--- config.mk ---
export PLATFORM = asap7
export DESIGN_NAME = fifo_wr_arbiter
export DESIGN_NICKNAME = d
export VERILOG_FILES = /design/src/rtl/fifo_wr_arbiter.sv
export SDC_FILE = /design/constraint.sdc
export NUM_CORES = 1
export LEC_CHECK = 0
export BUFFER_PORTS_ARGS = -buffer_cell BUFx3_ASAP7_75t_R
export CAP_MARGIN = 10
export CORE_MARGIN = 1
export CORE_UTILIZATION = 30
export CORNER = TC
export CTS_CLUSTER_DIAMETER = 8
export DETAILED_ROUTE_END_ITERATION = 8
export GPL_TIMING_DRIVEN = 0
export HOLD_SLACK_MARGIN = 10.0
export PLACE_DENSITY_LB_ADDON = 0.2
export SYNTH_ARGS = -nofsm -noshare
export SYNTH_HDL_FRONTEND = slang
export SYNTH_SLANG_ARGS = --single-unit
--- constraint.sdc ---
# times in ps, capacitances in fF
create_clock -name clk_i -period 350 [get_ports clk_i]
set_clock_uncertainty 5 [all_clocks]
set_input_delay 70 -clock clk_i [delete_from_list [all_inputs] [get_ports clk_i]]
set_output_delay 70 -clock clk_i [all_outputs]
set_load 1 [all_outputs]
--- src/rtl/fifo_wr_arbiter.sv ---
// Round-robin arbiter that shares one FIFO push port among NUM_REQ valid/ready requesters.
// Define FIFO_WR_ARBITER_LOCK_EN to keep a grant across a multi-beat burst until req_last_i.
module fifo_wr_arbiter #(
    parameter int  NUM_REQ = 4,
    parameter type dtype   = logic [31:0],
    localparam int IDX_W   = (NUM_REQ > 1) ? $clog2(NUM_REQ) : 1
) (
    input  logic                  clk_i,
    input  logic                  rst_ni,
    input  logic                  flush_i,
    input  logic [NUM_REQ-1:0]    req_valid_i,
    input  dtype [NUM_REQ-1:0]    req_data_i,
    input  logic [NUM_REQ-1:0]    req_last_i,
    output logic [NUM_REQ-1:0]    req_ready_o,
    input  logic                  fifo_full_i,
    output logic                  fifo_push_o,
    output dtype                  fifo_data_o,
    output logic                  gnt_valid_o,
    output logic [IDX_W-1:0]      gnt_idx_o
);

    logic [IDX_W-1:0] prio_q;
    logic [IDX_W-1:0] prio_d;
    logic [IDX_W-1:0] arb_idx;
    logic [IDX_W-1:0] gnt_idx;
    logic             gnt_vld;
    logic             push;

    // (base + off) mod NUM_REQ, valid for off < NUM_REQ
    function automatic logic [IDX_W-1:0] rot_idx(input logic [IDX_W-1:0] base, input int off);
        int sum;
        sum = int'(base) + off;
        if (sum >= NUM_REQ) sum = sum - NUM_REQ;
        return IDX_W'(sum);
    endfunction

    function automatic logic [IDX_W-1:0] wrap_inc(input logic [IDX_W-1:0] idx);
        return (int'(idx) == NUM_REQ - 1) ? '0 : idx + IDX_W'(1);
    endfunction

    // Scan from the lowest priority back to prio_q so the last hit is the first valid in RR order.
    always_comb begin
        arb_idx = prio_q;
        for (int i = NUM_REQ - 1; i >= 0; i--) begin
            if (req_valid_i[rot_idx(prio_q, i)]) arb_idx = rot_idx(prio_q, i);
        end
    end

`ifdef FIFO_WR_ARBITER_LOCK_EN
    typedef enum logic {IDLE, LOCKED} state_e;

    state_e           state_q;
    state_e           state_d;
    logic [IDX_W-1:0] lock_idx_q;
    logic [IDX_W-1:0] lock_idx_d;

    assign gnt_idx = (state_q == LOCKED) ? lock_idx_q : arb_idx;
    assign gnt_vld = (state_q == LOCKED) ? req_valid_i[lock_idx_q] : |req_valid_i;

    always_comb begin
        state_d    = state_q;
        lock_idx_d = lock_idx_q;
        prio_d     = prio_q;
        if (push) begin
            if (state_q == IDLE) begin
                if (req_last_i[gnt_idx]) begin
                    prio_d = wrap_inc(gnt_idx);
                end else begin
                    state_d    = LOCKED;
                    lock_idx_d = gnt_idx;
                end
            end else if (req_last_i[lock_idx_q]) begin
                state_d = IDLE;
                prio_d  = wrap_inc(lock_idx_q);
            end
        end
    end

    always_ff @(posedge clk_i) begin
        if (!rst_ni || flush_i) begin
            state_q    <= IDLE;
            lock_idx_q <= '0;
        end else begin
            state_q    <= state_d;
            lock_idx_q <= lock_idx_d;
        end
    end
`else
    logic unused_last;

    assign unused_last = ^req_last_i;
    assign gnt_idx     = arb_idx;
    assign gnt_vld     = |req_valid_i;
    assign prio_d      = push ? wrap_inc(gnt_idx) : prio_q;
`endif

    // Full and flush both block the handshake; reset forces every output quiet.
    assign push = rst_ni & gnt_vld & req_valid_i[gnt_idx] & ~fifo_full_i & ~flush_i;

    always_comb begin
        req_ready_o          = '0;
        req_ready_o[gnt_idx] = push;
        fifo_push_o          = push;
        fifo_data_o          = req_data_i[gnt_idx];
        gnt_valid_o          = rst_ni & gnt_vld;
        gnt_idx_o            = rst_ni ? gnt_idx : '0;
    end

    // NOTE: reset is synchronous, so it lives inside the clocked branch and is not in the sensitivity list.
    always_ff @(posedge clk_i) begin
        if (!rst_ni || flush_i) prio_q <= '0;
        else                    prio_q <= prio_d;
    end

endmodule
Word-level counts from Yosys, hierarchy flattened
Cells that the tools add are included.
W data, S select, Z words.
{"block": "op_classes", "n_addsub": 8, "div_mod_pow": 0, "muxes": 24, "magnitude_cmp": 10, "reduce_logical": 4, "mul": 0, "eq_ne": 1, "bitwise": 7, "n_shift": 0}
{"operator": "$bmux W32 S2", "n": 1}
{"operator": "$mux W32", "n": 1}
{"operator": "$mux W2", "n": 10}
{"operator": "$lt A2 B3 Y1 const B", "n": 5}
{"operator": "$bmux W1 S2", "n": 5}
{"operator": "$ge A3 B3 Y1 const B", "n": 3}
{"operator": "$sub A2 B1 Y2 const B", "n": 4}
{"operator": "$add A2 B2 Y3 const B", "n": 2}
{"operator": "$mux W1", "n": 6}
{"operator": "$and A1 B1 Y1", "n": 4}
{"operator": "$and A4 B4 Y4", "n": 1}
{"operator": "$reduce_or A4 Y1", "n": 1}
{"operator": "$add A2 B1 Y3 const B", "n": 1}
{"operator": "$ge A2 B3 Y1 const B", "n": 1}
{"operator": "$add A2 B1 Y2 const B", "n": 1}
{"operator": "$demux W1 S2", "n": 1}
{"operator": "$eq A2 B1 Y1 const B", "n": 1}
{"operator": "$ge A2 B1 Y1 const B", "n": 1}
{"operator": "$not A1 Y1", "n": 2}
{"operator": "$logic_and A1 B1 Y1", "n": 1}
{"operator": "$logic_not A1 Y1", "n": 1}
{"operator": "$logic_or A1 B1 Y1", "n": 1}
{"block": "totals", "input_bits": 140, "latchBits": 0, "out_inout_bits": 40, "n_memories": 0, "romBits": 0, "register_bits": 2, "mem_bits_rw": 0}

Depth between registers and ports, before layout
Gate-level depths: netlist of run 1.
{"block": "logic_depth", "ltp_word": 15, "mapped_depth": 8}

Worst setup path before layout of run 1
No wires, ideal clock.
{"block": "synth_path", "path_kind": "input port to output port", "start": "input port req_valid_i[3]", "end": "output port fifo_data_o[0] (netlist bit)", "setup_slack_ps": 18.1, "n_path_buf": 2, "arrival_time_ps": 256.9, "path_stages": 7, "path_cell_list": "INVx1 > AOI221x1 > BUFx2 > BUFx2 > OA211x2 > AO221x1 > OA21x2"}
{"item": "start, declared", "line": "11", "text": "input logic [NUM_REQ-1:0] req_valid_i,"}
{"item": "end, declared", "line": "17", "text": "output dtype fifo_data_o,"}

==> results of run 1 <==
final cells by class:
class	instances	area [um^2]	area share
Inverter	5	0.233	0.00507
Tap cell	68	1.98	0.0431
Timing Repair Buffer	191	17.0	0.369
Multi-Input combinational cell	191	21.5	0.468
Sequential cell	2	0.583	0.0127
Buffer	39	4.51	0.0978
Clock buffer	3	0.219	0.00475
worst max path at each step:
stage | start | slack [ps] | cells after the start | to
final | prio_q[0] | -39 | 9 | fifo_data_o[5]
after detailed placement | req_valid_i[3] | -40 | 9 | fifo_data_o[7]
after global routing | prio_q[0] | -48 | 9 | fifo_data_o[26]
after CTS | prio_q[0] | -39 | 9 | fifo_data_o[11]
after floorplan | req_valid_i[3] | 18 | 7 | fifo_data_o[0]
after global placement | req_valid_i[3] | -39 | 9 | fifo_data_o[7]
kinds of logic (layout without fill, tap and decap cells):
| family | Yosys count | in the layout | synth area share |
|---|---|---|---|
| DFF | 2 | 2 | 0.0224 |
| AOI/OAI and AO/OA | 169 | 169 | 0.738 |
| and+or+nand+nor | 22 | 22 | 0.0824 |
| buffers and inverters | 45 | 238 | 0.157 |
worst register-to-register path: cells and delay by family (launching register included):
kind,cells,stage delay [ps]
buf+inv,2,63
compound gates,3,109
simple gates,2,33
flops,1,51
per-stage QoR:
step	power (mW)	hold slack, ps	cells	setup WS [ps]
2_1_floorplan	0.106	67.6	238	18.1
5_1_grt	0.212	56.4	499	-48.3
4_1_cts	0.198	55.0	493	-38.5
3_3_place_gp	0.180	89.8	481	-39.2
3_5_place_dp	0.180	89.9	481	-39.6
6_report	0.204	56.3	499	-38.9
what timing repair did:
item	CTS	global route
endpoints found under the setup margin	36	38
setup buffers	4	4
cloned	5	3
resized for setup	18	20
pin swaps	18	4
per-layer routing:
layer | vias to the layer above | global-route usage
M3 | 295 | 0.181
M4 | 93 | 0.0472
M6 | 0 | 0
M5 | 0 | 0.0336
M1 | 1375 | -
M2 | 1796 | 0.215
M7 | - | 0
layout by cell type, fill, tap and decap left out, drive strengths merged:
cell type and instances:
AND3 6, AND4 3, OAI21 1, OA21 34
AO221 32, INV 5, AOI221 1, AO21 35
AO32 1, NOR3 1, DFFHQN 2, AND2 3
NAND2 5, NAND3 1, BUF 233, OR3 2
OA211 65, OR4 1
power by group:
part	internal, mW	switching (mW)	leakage (nW)
clock	0.00854	0.00385	0.205
combinational	0.120	0.0635	48.0
sequential	0.00734	0.000280	0.445
==> results.tsv, run 1 <==
metric	value	unit
Avg Inst Size Synth	0.109	um^2
Startpoint Class	register	
Worst path max stage delay	51	ps
hold bufs inserted after CTS	0	
Async SR Flop Fraction	0	
setup TNS	-1165	ps
register area share after synthesis	0.0224	
Worst-Margin Slew	64.2	ps
r2r setup slk	75	ps
worst vdd ir	917	uV
largest net degree at the start of global routing	11	
Worst Path Required	275	ps
DRT Pass-1 Iters	4	
CTS tree	done	
vias per std cell	7.13	
cell taking the most area after synthesis	OA211x2	
Placement Cell Area	43.3	um^2
failing checks	setup timing	
Most used DFF post-synth	DFFHQNx1	
die area	128	um^2
PortBufs	175	
FP Rows	34	
CTS Buffer Depth	2	
Final Cycle Share	1.11	
depth of the worst register-to-register path	7	
fin area	46.0	um^2
Yosys warnings	1	
Routed wire per std cell	2.18	um
most frequent cells after synthesis	OA211x2, AO21x1, OA21x2, AO221x1, BUFx2	
wire length on M2	366	um
slowest CP cell	DFFHQNx1	
Fillers	521	
GR Overflow Total	0	
count leader, synth	OA211x2	
status	complete, but fails checks	
synth unique cells	22	
core area	85.3	um^2
CTS Buf Count	3	
HP Class	in -> reg	
Final GP Congestion	0.566	
final worst setup slack	-38.9	ps
Hold EP	prio_q[0]	
leakage	48.6	nW
M4 WL	178	um
M3 wire length	466	um
Vias	3559	
Layout area overhead	76.9	%
vias in the first global route	3435	
WL final	1090	um
final setup violation count	36	
Post-route DRC	0	
WS Path Type	reg -> out	
Post-DRT Antenna Nets	0	
max reg flops	2	
Iter 0 DRT Violations	150	
top post-synthesis cells by area	OA211x2, AO221x1, OA21x2, AO21x1, BUFx6f	
first-pass GRT wire length	1630	um
Final Max Slew Viols	0	
post-synthesis cell area	26.0	um^2
io pins	180	
DIE HEIGHT	11.3	um
Hold Crit Depth	2	
hold_sp	rst_ni	
biggest regs	prio_q (2)	
CTS root buf	BUFx2	
Most Frequent Cell on Critical Path	BUFx6f	
Crit Path Max Fanout	10	
die width	11.3	um
final core occ	0.540	
worst skew pair latency	33	ps
share of the synthesized area in the top cell type	0.291	
Final Hold Fails	0	
Reg with most FFs	prio_q	
Max Clk Rate	2.57	GHz
Pwr per Cell Area	4430	mW/mm^2
fin crit period	389	ps
GR Util All Layers	0.0972	
ANT cells	0	
Initial Util	0.305	
CTS H-tree depth	1	
MaxCap Viol Count	0	
CP bufs+invs	4	
ratio of cells with drive above 1 in the final layout	0.787	
detailed placement HPWL	849	um
Crit path arrival time	314	ps
flops & latches, synth	2	
Highest Signal Layer	M5	
Mapped Nets	378	
CP Capture Type	output port	
unrepaired setup endpoints after global routing	true	
Mapped Cells	238	
Nets	573	
worst-path cell chain	BUFx6f, NOR3x1, OR3x2, BUFx6f, BUFx6f, OA211x2, AO21x1, OA21x2, BUFx3	
Worst path top cell family by delay	buffers and inverters	
Reg clk slew, reported paths	7	ps
clk sinks	2	
Critical R2R Launch	prio_q[0]	
Max transition margin	0.799	
r2r endpoint	prio_q[0]	
Power figures use the tool's default switching activity.
==> run 2: changes to the inputs <==
CORE_UTILIZATION = 44   (was 30)
clock period = 470 ps   (was 350 ps; I/O delays follow)
==> run 2 against run 1 <==
Net effect: the flow now finishes without violations; cell count decreased by 5.4%; largest power group unchanged; utilization is 21 points higher; wire length fell by 13%; sequential share of layout area is 0.084 points higher; hold slack improved by 23 ps.
==> results.tsv, run 2 (same netlist as run 1, synthesis figures left out) <==
metric	value	unit
Post-route DRC	0	
CTS Buf Count	3	
r2r endpoint	prio_q[0]	
PortBufs	175	
biggest regs	prio_q (2)	
worst vdd ir	754	uV
Layout area overhead	65.9	%
Final Cycle Share	0.931	
fin crit period	438	ps
Vias	3468	
unrepaired setup endpoints after global routing	false	
vias per std cell	7.35	
Finished Layout Cells	472	
io pins	180	
worst skew pair latency	33	ps
Pwr per Cell Area	3300	mW/mm^2
leakage	44.0	nW
Hold EP	prio_q[0]	
Resize count post-CTS	0	
Final GP Congestion	0.559	
M4 WL	152	um
Iter 0 DRT Violations	146	
WS Path Type	in -> out	
core area	57.6	um^2
ANT cells	0	
Max transition margin	0.768	
CTS tree	done	
Crit path arrival time	339	ps
setup TNS	0	ps
final setup violation count	0	
DIE HEIGHT	9.69	um
Routed wire per std cell	2.02	um
Reg clk slew, reported paths	7	ps
Nets	558	
Reg with most FFs	prio_q	
Final Max Slew Viols	0	
FP Rows	28	
Final Hold Fails	0	
WL final	953	um
MaxCap Viol Count	0	
commonest cells after routing, fill and taps aside	BUFx3, OA211x2, AO21x1	
HP Class	in -> reg	
largest net degree at the start of global routing	11	
Worst Path Required	371	ps
die area	93.9	um^2
vias in the first global route	3299	
Crit Path Max Fanout	10	
clk sinks	2	
CTS H-tree depth	1	
hold bufs inserted after CTS	0	
detailed placement HPWL	784	um
Post CTS Setup Buffer Count	0	
GR Overflow Total	0	
max reg flops	2	
Max Clk Rate	2.28	GHz
Worst-Margin Slew	74.2	ps
status	finished, final reports clean	
ratio of cells with drive above 1 in the final layout	0.772	
CTS root buf	BUFx2	
wire length on M2	299	um
CTS Buffer Depth	2	
hold_sp	rst_ni	
depth of the worst register-to-register path	7	
first-pass GRT wire length	1470	um
Post-Place Cells	469	
commonest non-fill, non-tap cell in the layout	BUFx3	
GR Util All Layers	0.116	
DRT Pass-1 Iters	4	
Hold Crit Depth	2	
Critical R2R Launch	prio_q[0]	
r2r setup slk	209	ps
Post-DRT Antenna Nets	0	
die width	9.69	um
CP Capture Type	output port	
Startpoint Class	primary input	
Initial Util	0.452	
M3 wire length	411	um
run 2: cell types whose count changed in the layout (fill, tap and decap cells not counted), sizes merged:
cell  before  now
BUF      233  218
run 2: layer usage:
| layer | global-route usage | vias up | share of wire |
|---|---|---|---|
| M1 | - | 1345 | - |
| M5 | 0.0668 | 2 | 0.094 |
| M4 | 0.0612 | 102 | 0.16 |
| M6 | 0 | 0 | 0 |
| M3 | 0.214 | 336 | 0.43 |
| M7 | 0 | - | 0 |
| M2 | 0.231 | 1683 | 0.31 |
run 2: final cells by class:
class	count	area, um^2
buffer	40	3.86
timing repair buffer	175	15.3
fill	358	14.4
tap	56	1.63
multi-input combinational	191	21.4
sequential	2	0.583
inverter	5	0.219
clock buffer	3	0.219
run 2: worst max path at each step:
stage | startpoint | to
after floorplan | req_valid_i[3] | fifo_data_o[0]
after global placement | req_valid_i[3] | fifo_data_o[5]
after detailed placement | req_valid_i[3] | fifo_data_o[13]
after CTS | req_valid_i[3] | fifo_data_o[13]
after global routing | req_valid_i[3] | fifo_data_o[13]
final | req_valid_i[3] | fifo_data_o[13]
run 2: through the flow:
stage | util | hold slack (ps) | total power, mW | setup slack, ps | cell area [um^2]
floorplan | - | 85.1 | 0.0792 | 90.1 | 26.0
global placement | 0.746 | 89.8 | 0.133 | 36.6 | 43.0
detailed placement | 0.746 | 90.7 | 0.133 | 33.3 | 43.0
CTS | 0.750 | 79.1 | 0.143 | 32.6 | 43.2
global route | 0.750 | 78.4 | 0.148 | 23.3 | 43.2
finish | 0.750 | 79.5 | 0.142 | 32.2 | 43.2
run 2: where the power goes:
group	leakage (nW)	total (mW)	switching (mW)	internal, mW
clock	0.205	0.00909	0.00274	0.00636
sequential	0.445	0.00566	0.000191	0.00547
combinational	43.3	0.128	0.0446	0.0830
total	44.0	0.142	0.0476	0.0948
run 2: critical path, stage by stage:
cell and delay (ps):
BUFx3 17, INVx1 15, AOI221x1 28, BUFx2 40, BUFx2 35, OA211x2 36, AO221x1 33, OA21x2 19
BUFx3 18
